### config.mk
export PLATFORM = ihp-sg13g2
export DESIGN_NAME = signed_accumulator
export DESIGN_NICKNAME = d
export VERILOG_FILES = /design/src/rtl/signed_accumulator.sv
export SDC_FILE = /design/constraint.sdc
export NUM_CORES = 1
export LEC_CHECK = 0
export ABC_AREA = 1
export BUFFER_PORTS_ARGS = -buffer_cell sg13g2_buf_2
export CORE_UTILIZATION = 60
export CTS_CLUSTER_DIAMETER = 150
export DETAILED_ROUTE_END_ITERATION = 10
export PLACE_DENSITY = 0.91
export RECOVER_POWER = 25
export SLEW_MARGIN = 20
export SYNTH_ARGS = -nofsm -noshare
export SYNTH_HDL_FRONTEND = slang
export SYNTH_SLANG_ARGS = --single-unit
export TNS_END_PERCENT = 30
### constraint.sdc
create_clock -name clk -period 2 [get_ports clk]
set_input_delay 0.3 -clock clk [delete_from_list [all_inputs] [get_ports clk]]
set_output_delay 0.3 -clock clk [all_outputs]
set_load 0.02 [all_outputs]
### src/rtl/signed_accumulator.sv
// Batch accumulator: sums COUNT signed samples with saturation and presents each
// finished sum on a valid/ready output held until the consumer takes it.
module signed_accumulator #(
    parameter int IN_W  = 4,
    parameter int ACC_W = 8,
    parameter int COUNT = 4
) (
    input  logic                    clk,
    input  logic                    reset,
    input  logic signed [IN_W-1:0]  in_data,
    input  logic                    in_valid,
    output logic                    in_ready,
    output logic signed [ACC_W-1:0] out_sum,
    output logic                    out_overflow,
    output logic                    out_valid,
    input  logic                    out_ready
);

    localparam int CNT_W = 8;
    localparam logic [CNT_W-1:0] LAST = CNT_W'(COUNT);
    localparam logic signed [ACC_W-1:0] ACC_MAX = {1'b0, {(ACC_W-1){1'b1}}};
    localparam logic signed [ACC_W-1:0] ACC_MIN = {1'b1, {(ACC_W-1){1'b0}}};

    typedef enum logic [1:0] {IDLE, ACCUM, DONE} state_t;

    state_t                  state_q, state_d;
    logic signed [ACC_W-1:0] acc_q, acc_d;
    logic signed [ACC_W-1:0] sum_q, sum_d;
    logic [CNT_W-1:0]        cnt_q, cnt_d;
    logic                    ovf_q, ovf_d;
    logic                    oflow_q, oflow_d;

    logic                    xfer;
    logic                    sat_ovf;
    logic signed [ACC_W-1:0] sat_sum;
    logic signed [ACC_W-1:0] in_sext;

    function automatic logic signed [ACC_W-1:0] sext_in(input logic signed [IN_W-1:0] x);
        return ACC_W'(x);
    endfunction

    // One guard bit is enough: a disagreeing top pair means the true sum left the ACC_W range.
    function automatic logic [ACC_W:0] sat_add(input logic signed [ACC_W-1:0] a,
                                               input logic signed [IN_W-1:0]  b);
        logic signed [ACC_W:0] s;
        s = (ACC_W+1)'(a) + (ACC_W+1)'(b);
        if (s[ACC_W] != s[ACC_W-1]) begin
            return {1'b1, (s[ACC_W] ? ACC_MIN : ACC_MAX)};
        end
        return {1'b0, s[ACC_W-1:0]};
    endfunction

    always_ff @(posedge clk) begin
        if (reset) begin
            state_q <= IDLE;
            acc_q   <= '0;
            cnt_q   <= '0;
            ovf_q   <= 1'b0;
            sum_q   <= '0;
            oflow_q <= 1'b0;
        end else begin
            state_q <= state_d;
            acc_q   <= acc_d;
            cnt_q   <= cnt_d;
            ovf_q   <= ovf_d;
            sum_q   <= sum_d;
            oflow_q <= oflow_d;
        end
    end

    assign xfer    = in_valid && in_ready;
    assign in_sext = sext_in(in_data);
    assign {sat_ovf, sat_sum} = sat_add(acc_q, in_data);

    always_comb begin
        state_d = state_q;
        case (state_q)
            IDLE:    if (xfer) state_d = (COUNT == 1) ? DONE : ACCUM;
            ACCUM:   if (xfer && (cnt_q + 1'b1 == LAST)) state_d = DONE;
            DONE:    if (out_ready) state_d = IDLE;
            default: state_d = IDLE;
        endcase
    end

    always_comb begin
        acc_d   = acc_q;
        cnt_d   = cnt_q;
        ovf_d   = ovf_q;
        sum_d   = sum_q;
        oflow_d = oflow_q;
        case (state_q)
            IDLE: begin
                if (xfer) begin
                    acc_d = in_sext;
                    cnt_d = CNT_W'(1);
                    ovf_d = 1'b0;
                    if (COUNT == 1) begin
                        sum_d   = in_sext;
                        oflow_d = 1'b0;
                    end
                end
            end
            ACCUM: begin
                if (xfer) begin
                    acc_d = sat_sum;
                    cnt_d = cnt_q + 1'b1;
                    ovf_d = ovf_q | sat_ovf;
                    if (cnt_q + 1'b1 == LAST) begin
                        sum_d   = sat_sum;
                        oflow_d = ovf_q | sat_ovf;
                    end
                end
            end
            DONE: begin
                // Result registers keep the last batch; only the working state is cleared.
                if (out_ready) begin
                    acc_d = '0;
                    cnt_d = '0;
                    ovf_d = 1'b0;
                end
            end
            default: begin
                acc_d = '0;
                cnt_d = '0;
                ovf_d = 1'b0;
            end
        endcase
    end

    always_comb begin
        in_ready     = (state_q != DONE);
        out_valid    = (state_q == DONE);
        out_sum      = sum_q;
        out_overflow = oflow_q;
    end

endmodule

==> results of run 1 <==
==> cell usage after synthesis <==
cell type / number
nor4_1: 1
a21oi_1: 29
a21o_1: 1
nor2_2: 3
buf_1: 4
a21oi_2: 3
nand4_1: 2
dfrbpq_1: 28
xnor2_1: 2
nand3b_1: 1
buf_2: 1
nand2_1: 42
nand3_1: 7
nor2_1: 22
nor3_1: 3
nand2b_1: 2
nor2b_2: 1
buf_4: 2
and3_1: 1
inv_1: 15
nor2b_1: 1
nand2_2: 6
o21ai_1: 19
tiehi: 1
xor2_1: 12
==> final timing paths <==
kind                               end                   from
max          out_overflow$_SDFFE_PP0P_  cnt_q[0]$_SDFFE_PP0P_
max reg2reg  out_overflow$_SDFFE_PP0P_  cnt_q[0]$_SDFFE_PP0P_
min              cnt_q[4]$_SDFFE_PP0P_                  reset
min reg2reg         ovf_q$_SDFFE_PP0P_     ovf_q$_SDFFE_PP0P_
==> kinds of logic (layout without fill, tap and decap cells) <==
kind of cell / Yosys count / after routing / synth area share
simple gates: 92 / 92 / 0.253
compound gates: 52 / 52 / 0.165
flops: 28 / 28 / 0.461
buf+inv: 22 / 47 / 0.0500
xor+xnor: 14 / 14 / 0.0683
other cells: 1 / 28 / 0.00244
==> metrics by stage <==
step	hold WS, ps	instance area (sq um)
after detailed placement	311	3330
final	286	3390
after global placement	303	3330
after floorplan	283	3170
after global routing	282	3390
after CTS	279	3400
==> registers in the layout, summed over array words and instances (netlist names) <==
register / count
acc_q: 8
out_sum: 8
cnt_q: 8
state_q: 2
out_overflow: 1
ovf_q: 1
==> per-layer routing <==
layer | part of all wire | up-vias | global-route usage
Metal4 | 0.073 | 0 | 0.00354
Metal3 | 0.42 | 64 | 0.103
Metal2 | 0.51 | 648 | 0.185
Metal5 | 0 | - | 0
Metal1 | - | 784 | -
==> power breakdown <==
part           internal, mW  switching, mW
Sequential            0.776         0.0122
Combinational        0.0456         0.0861
Clock                0.0925          0.112
==> critical path: cells and delay by family (launching register included) <==
| family | cells | cell delay (ps) |
|---|---|---|
| DFF | 1 | 240 |
| buffers and inverters | 2 | 290 |
| and+or+nand+nor | 9 | 960 |
| xor gates and xnor gates | 1 | 120 |
==> area by class of cell <==
type / count / share of cell area
Multi-Input combinational cell: 158 / 0.427
Sequential cell: 28 / 0.405
Inverter: 15 / 0.0241
Tie cell: 28 / 0.0600
Timing Repair Buffer: 27 / 0.0627
Clock buffer: 5 / 0.0214
==> flow_metrics.env, run 1 <==
export IMPL_ant_nets=0
export IMPL_io_pins=19
export IMPL_setup_slack_ps=286
export IMPL_synthCells=209
export IMPL_track_usage=0.0702
export IMPL_nets=271
export IMPL_worstPathArrival_ps=1800
export IMPL_setup_violations=0
export IMPL_min_period_over_period=0.857
export IMPL_crit_path_end_kind="flop"
export IMPL_start_util=0.624
export IMPL_drtIter0Drc=138
export IMPL_hold_depth=2
export IMPL_fin_crit_ps=1710
export IMPL_reg2reg_slack_ps=290
export IMPL_dr_pass1_iters=4
export IMPL_finClkSkew_ps=4.48
export IMPL_crit_top_cell="nor2_1"
export IMPL_final_core_util=0.710
export IMPL_final_cells=261
export IMPL_cp_max_fo=5
export IMPL_ir_drop_mv=2.71
export IMPL_syn_mean_instance_area_sq_um=14.2
export IMPL_wl_per_cell_um=19.5
export IMPL_port_buffers=18
export IMPL_clock_latency_ps=200
export IMPL_grt_pass1_vias=1497
export IMPL_final_cell_mix="42 x nand2_1, 29 x a21oi_1, 28 x dfrbpq_1, 28 x tiehi, 22 x nor2_1"
export IMPL_slew_headroom=0.869
export IMPL_syn2layout_area_growth_pct=13.9
export IMPL_slew_viol_final=0
export IMPL_taps=0
export IMPL_reg2reg_depth=12
export IMPL_crit_required_ps=2080
export IMPL_rows=18
export IMPL_grt_overflow_total=0
export IMPL_die_w_um=105
export IMPL_wl_metal4_um=370
export IMPL_synth_seq_cells=28
export IMPL_multiInputGateArea_sq_um=1450
export IMPL_antenna_found_initial=0
export IMPL_cpMaxStageDelayCell="dfrbpq_1"
export IMPL_drt_metal2_wl_um=2590
export IMPL_total_power_mw=1.12
export IMPL_cts_tree="built"
export IMPL_status="finished clean"
export IMPL_yosysSeqAreaShare=0.461
export IMPL_synth_cell_types=25
export IMPL_cap_violations=0
export IMPL_critical_path_class="flop to flop"
export IMPL_worst_path_largest_cell_delay_ps=240
export IMPL_vias=1496
export IMPL_fin_setup_tns_ps=0
export IMPL_cts_buffers=5
export IMPL_clockBufferDepth=2
export IMPL_hpwlAfterDp_um=4120
export IMPL_gp_congestion=0.511
export IMPL_drc=0
export IMPL_metal3RoutedLength_um=2130
export IMPL_crit_chain="nand2_2 > nor2_2 > nand2_2 > nor2b_2 > nand3_1 > xor2_1 > nand4_1 > nor2_1 > inv_1 > buf_1 > nor2_1 > nor2_1"
export IMPL_postCtsSetupBuffers=0
export IMPL_core_area_sq_um=4770
export IMPL_post_cts_resized=0
export IMPL_cts_sinks=28
export IMPL_viasPerCell=5.73
export IMPL_p_leak_nw=96.7
export IMPL_netlist_top_cells_area="dfrbpq_1 46%, nand2_1 10%, a21oi_1 8.8%"
export IMPL_hold_viol_final=0
export IMPL_synth_top_cell_area_share=0.461
export IMPL_syn_area_sq_um=2970
export IMPL_drv_fanout=0
export IMPL_die_area_sq_um=11100
export IMPL_hp_class="input port to flop"
export IMPL_seqCellArea_sq_um=1370
export IMPL_startpoint_type="flop"
export IMPL_max_freq_mhz=583
export IMPL_grt_start_max_net_pins=9
export IMPL_final_common_cell="nand2_1"
export IMPL_antenna_cells=0
export IMPL_dp_cells=256
export IMPL_worst_pin_slew_ps=328
export IMPL_synth_top_area_cell="dfrbpq_1"
export IMPL_postCtsHoldBufs=0
export IMPL_rsz0062_at_grt="false"
export IMPL_place_worst_setup_slack_ps=325
export IMPL_fillers=249
export IMPL_cts_root_buf="buf_4"
export IMPL_die_y_um=105
export IMPL_routed_wl_um=5090
export IMPL_clk_pin_slew_ps=50
export IMPL_power_density_nw_per_um2=332
export IMPL_yosysWarnings=1
export IMPL_htreeDepth=2
export IMPL_grt_pass1_wl_um=8620
export IMPL_drive_above_1_share=0.103
(Power assumes the default switching activity.)
==> inputs of run 2 (changes only) <==
- ABC_AREA: 1 -> unset
- PLACE_DENSITY: 0.91 -> 0.82
==> flow_metrics.env, run 2 <==
export IMPL_place_area_sq_um=3690
export IMPL_die_y_um=110
export IMPL_reg2reg_depth=6
export IMPL_nets=299
export IMPL_final_common_cell="nor2_1"
export IMPL_hp_class="input port to flop"
export IMPL_hpwlAfterDp_um=4950
export IMPL_taps=0
export IMPL_final_area_sq_um=3740
export IMPL_dp_cells=284
export IMPL_antenna_cells=0
export IMPL_switching_power_uw=210
export IMPL_syn_mean_instance_area_sq_um=14.0
export IMPL_cp_max_fo=6
export IMPL_final_cell_mix="29 x nor2_1, 28 x dfrbpq_1, 28 x tiehi"
export IMPL_vias=1862
export IMPL_grt_pass1_vias=1840
export IMPL_p_leak_nw=108
export IMPL_grt_start_max_net_pins=9
export IMPL_clock_latency_ps=200
export IMPL_io_pins=19
export IMPL_swShare=0.187
export IMPL_yosysMostFrequentCell="nor2_1"
export IMPL_max_freq_mhz=648
export IMPL_start_util=0.628
export IMPL_rows=19
export IMPL_setup_violations=0
export IMPL_clockBufferDepth=2
export IMPL_ant_nets=0
export IMPL_worst_pin_slew_ps=562
export IMPL_synth_top_cell_area_share=0.409
export IMPL_total_power_mw=1.12
export IMPL_slew_viol_final=0
export IMPL_worstPathArrival_ps=1600
export IMPL_ir_drop_mv=5.45
export IMPL_cts_tree="built"
export IMPL_r2r_start="acc_q[6]$_SDFFE_PP0P_"
export IMPL_fillers=297
export IMPL_synth_common_cells="29 x nor2_1, 28 x dfrbpq_1, 25 x a21oi_1"
export IMPL_synth_cell_types=32
export IMPL_postCtsHoldBufs=0
export IMPL_hold_viol_final=0
export IMPL_yosysSeqAreaShare=0.409
export IMPL_critical_path_class="flop to flop"
export IMPL_p_comb_frac=0.117
export IMPL_viasPerCell=6.44
export IMPL_die_area_sq_um=12100
export IMPL_track_usage=0.0769
export IMPL_p_clk_frac=0.183
export IMPL_synth_seq_cells=28
export IMPL_post_cts_resized=0
export IMPL_clk_pin_slew_ps=50
export IMPL_final_cells=289
export IMPL_cts_root_buf="buf_4"
export IMPL_endpoint="out_overflow$_SDFFE_PP0P_"
export IMPL_fin_crit_ps=1540
export IMPL_gp_congestion=0.489
export IMPL_ys_flop_type="dfrbpq_1"
export IMPL_cts_sinks=28
export IMPL_drtIter0Drc=132
export IMPL_netlist_top_cells_area="dfrbpq_1 41%, a21oi_1 6.8%, nor2_1 6.3%"
export IMPL_startpoint_type="flop"
export IMPL_drc=0
export IMPL_port_buffers=18
export IMPL_wl_per_cell_um=21.7
export IMPL_routed_wl_um=6260
export IMPL_status="finished clean"
export IMPL_dr_pass1_iters=4
export IMPL_grt_pass1_wl_um=10700
export IMPL_yosysWarnings=1
export IMPL_whs_ps=270
export IMPL_htreeDepth=2
export IMPL_antenna_found_initial=0
export IMPL_cap_violations=0
export IMPL_crit_path_end_kind="flop"
export IMPL_drv_fanout=0
export IMPL_cts_buffers=5
export IMPL_reg2reg_slack_ps=460
export IMPL_fin_setup_tns_ps=0
export IMPL_final_core_util=0.700
export IMPL_syn_area_sq_um=3350
export IMPL_drive_above_1_share=0.0657
export IMPL_grt_overflow_total=0
export IMPL_power_density_nw_per_um2=300
export IMPL_min_period_over_period=0.771
export IMPL_finClkSkew_ps=7.17
export IMPL_intPower_uw=911
export IMPL_timing_rr_end="out_overflow$_SDFFE_PP0P_"
export IMPL_rsz0062_at_grt="false"
export IMPL_startpoint="acc_q[6]$_SDFFE_PP0P_"
export IMPL_pwr_share_seq=0.700
export IMPL_core_area_sq_um=5340
export IMPL_postCtsSetupBuffers=0
export IMPL_slew_headroom=0.776
export IMPL_setup_slack_ps=457
export IMPL_crit_required_ps=2060
export IMPL_place_worst_setup_slack_ps=347
export IMPL_die_w_um=110
export IMPL_synthCells=240
export IMPL_synth_top_area_cell="dfrbpq_1"
export IMPL_syn2layout_area_growth_pct=11.5
## run 2: changes by cell type after synthesis, moves of 6 or more
cell,previous run,this run
nor3_1,3,10
nand2_1,42,21
inv_1,15,9
nor2_1,22,29
a22oi_1,0,10
nand4_1,2,9
a221oi_1,0,7
and2_1,0,6
xor2_1,12,0
## run 2: power groups by stage
stage	sequential, mW	combinational [mW]	clock, mW
after floorplan	0.791	0.100	0
after global placement	0.796	0.126	0
after detailed placement	0.796	0.127	0
after CTS	0.785	0.128	0.214
after global routing	0.786	0.147	0.235
final	0.785	0.131	0.205
## run 2: worst min-delay path by stage
stage / startpoint / endpoint / slack [ps] / cells after the start
CTS: reset / state_q[1]$_SDFFE_PP0P_ / 270 / 2
floorplan: state_q[1]$_SDFFE_PP0P_ / state_q[0]$_SDFFE_PP0P_ / 290 / 1
global route: reset / state_q[1]$_SDFFE_PP0P_ / 270 / 2
finish: reset / state_q[1]$_SDFFE_PP0P_ / 270 / 2
global placement: out_sum[0]$_SDFFE_PP0P_ / out_sum[0]$_SDFFE_PP0P_ / 290 / 2
detailed placement: out_sum[5]$_SDFFE_PP0P_ / out_sum[5]$_SDFFE_PP0P_ / 290 / 2
## run 2: cell type report
type                       count  area, sq um  area share
multi-input combinational    190         1820       0.486
sequential                    28         1370       0.367
timing repair buffer          28          220      0.0587
tie                           28          203      0.0543
clock buffer                   5         72.6      0.0194
inverter                      10         56.2      0.0150
## run 2: metal layers
metal / vias up / wire [um] / part of all wire / track usage
Metal5: - / 0 / 0 / 0
Metal4: 0 / 270 / 0.043 / 0
Metal3: 60 / 2740 / 0.44 / 0.112
Metal2: 847 / 3250 / 0.52 / 0.209
Metal1: 955 / - / - / -
## run 2: cells by family (layout without fill, tap and decap cells)
family / count (synthesis) / count (layout) / share of synthesized area
buffers and inverters: 21 / 43 / 0.0471
muxes: 1 / 1 / 0.00541
other: 1 / 28 / 0.00216
DFF: 28 / 28 / 0.409
AOI/OAI and AO/OA: 68 / 68 / 0.205
xor gates and xnor gates: 3 / 3 / 0.0130
and+or+nand+nor: 118 / 118 / 0.319
## run 2: worst max-delay path, cell delays in order (launching register included)
cell and delay (ps):
dfrbpq_1 240, nand2b_1 130, nor4_1 480, o21ai_1 260, nand2_1 130, nor3_1 60, nor3_1 110
==> inputs of run 3 (changes only) <==
- CORE_UTILIZATION: 60 -> 54
- PLACE_DENSITY: 0.82 -> 0.78
- clock period: 2 -> 1.4 ns (I/O delays scaled with it)
==> flow_metrics.env, run 3 (same netlist as run 2, synthesis figures left out) <==
export IMPL_core_area_sq_um=5910
export IMPL_slew_viol_final=0
export IMPL_drt_metal2_wl_um=3320
export IMPL_drtIter0Drc=113
export IMPL_ant_nets=0
export IMPL_power_density_nw_per_um2=410
export IMPL_clock_latency_ps=190
export IMPL_cpMaxStageDelayCell="dfrbpq_2"
export IMPL_rows=20
export IMPL_nets=325
export IMPL_die_area_sq_um=13000
export IMPL_clockBufferDepth=2
export IMPL_hpwlAfterDp_um=5150
export IMPL_track_usage=0.0734
export IMPL_critical_path_class="flop to flop"
export IMPL_crit_chain="a22oi_1 > o21ai_1 > buf_2 > nand2_1 > o21ai_1 > buf_2 > nand2_1 > a21oi_1"
export IMPL_final_cells=315
export IMPL_p_leak_nw=129
export IMPL_wl_metal4_um=211
export IMPL_rsz0062_at_grt="false"
export IMPL_dr_pass1_iters=4
export IMPL_port_buffers=18
export IMPL_io_pins=19
export IMPL_syn2layout_area_growth_pct=18.4
export IMPL_hp_class="input port to flop"
export IMPL_multiInputGateArea_sq_um=1830
export IMPL_slew_headroom=0.876
export IMPL_fillers=335
export IMPL_setup_violations=0
export IMPL_cap_violations=0
export IMPL_cts_root_buf="buf_4"
export IMPL_hold_viol_final=0
export IMPL_drv_fanout=0
export IMPL_crit_path_end_kind="flop"
export IMPL_min_period_over_period=0.927
export IMPL_finClkSkew_ps=5.85
export IMPL_max_freq_mhz=771
export IMPL_worstPathArrival_ps=1360
export IMPL_die_w_um=114
export IMPL_crit_required_ps=1460
export IMPL_startpoint_type="flop"
export IMPL_worst_pin_slew_ps=311
export IMPL_die_y_um=114
export IMPL_htreeDepth=2
export IMPL_clk_pin_slew_ps=50
export IMPL_status="finished clean"
export IMPL_taps=0
export IMPL_cp_max_fo=6
export IMPL_drc=0
export IMPL_cts_tree="built"
export IMPL_fin_setup_tns_ps=0
export IMPL_dp_cells=308
export IMPL_gp_congestion=0.474
export IMPL_grt_start_max_net_pins=9
export IMPL_vias=1891
export IMPL_grt_pass1_wl_um=10800
export IMPL_antenna_found_initial=0
export IMPL_metal3RoutedLength_um=2840
export IMPL_grt_overflow_total=0
export IMPL_place_area_sq_um=3880
export IMPL_final_area_sq_um=3970
export IMPL_final_cell_mix="39 x buf_1, 29 x nor2_1, 28 x tiehi"
export IMPL_routed_wl_um=6370
export IMPL_grt_pass1_vias=1899
export IMPL_whs_ps=188
export IMPL_seqCellArea_sq_um=1380
export IMPL_drive_above_1_share=0.0921
export IMPL_antenna_cells=0
export IMPL_wl_per_cell_um=20.2
export IMPL_cts_buffers=5
export IMPL_cts_sinks=28
export IMPL_start_util=0.567
export IMPL_ir_drop_mv=3.27
export IMPL_fin_crit_ps=1300
export IMPL_worst_path_largest_cell_delay_ps=230
export IMPL_viasPerCell=6.00
export IMPL_final_common_cell="buf_1"
==> run 3: changes by cell type in the layout (fill, tap and decap cells not counted) <==
cell,before,now
buf_1,19,39
buf_2,9,14
buf_8,0,1
dfrbpq_1,28,26
dfrbpq_2,0,2
nand2_1,21,20
nand2_2,1,2
nor4_1,5,4
nor4_2,1,2
==> run 3: cell type report <==
cell class              instances  share of cell area
flip-flops and latches         28               0.346
tie cells                      28              0.0511
multi-input cells             190               0.461
inverters                      10              0.0142
clock buffers                   5              0.0183
repair buffers                 54               0.109
==> run 3: final timing paths <==
kind	start	endpoint	slack [ps]	depth (start not counted)
worst max-delay path	acc_q[1]$_SDFFE_PP0P_	out_sum[1]$_SDFFE_PP0P_	100	8
worst min-delay path	reset	out_sum[7]$_SDFFE_PP0P_	190	2
worst max register to register	acc_q[1]$_SDFFE_PP0P_	out_sum[1]$_SDFFE_PP0P_	100	8
worst min register to register	out_sum[5]$_SDFFE_PP0P_	out_sum[5]$_SDFFE_PP0P_	300	2
==> run 3: critical path: cells and delay by family, from the launching register on <==
| family | cells | cell delay, ps |
|---|---|---|
| buf+inv | 2 | 260 |
| simple gates | 2 | 140 |
| compound gates | 4 | 530 |
| flops | 1 | 230 |
==> run 3: report_power, final <==
group | switching, mW | total [mW] | internal [mW]
registers | 0.0173 | 1.12 | 1.10
logic | 0.129 | 0.216 | 0.0862
clock network | 0.159 | 0.291 | 0.132
total | 0.305 | 1.63 | 1.32
==> run 3: timing repair <==
action                                  in CTS  in global routing
resized for setup                            0                  6
hold buffers                                 0                  0
setup buffers                                0                  2
endpoints found under the setup margin       0                 11
hold endpoints to repair                     0                  0
==> run 3: metrics by stage <==
step	setup slack [ps]	utilization	power, mW
floorplan	202	-	1.27
global placement	50.4	0.656	1.34
detailed placement	25.4	0.656	1.34
CTS	41.7	0.668	1.63
global route	12.7	0.672	1.69
finish	103	0.672	1.63
==> run 3: layer usage <==
layer	part of all wire	global-route usage
Metal2	0.52	0.186
Metal3	0.44	0.116
Metal4	0.033	0
Metal5	0	0
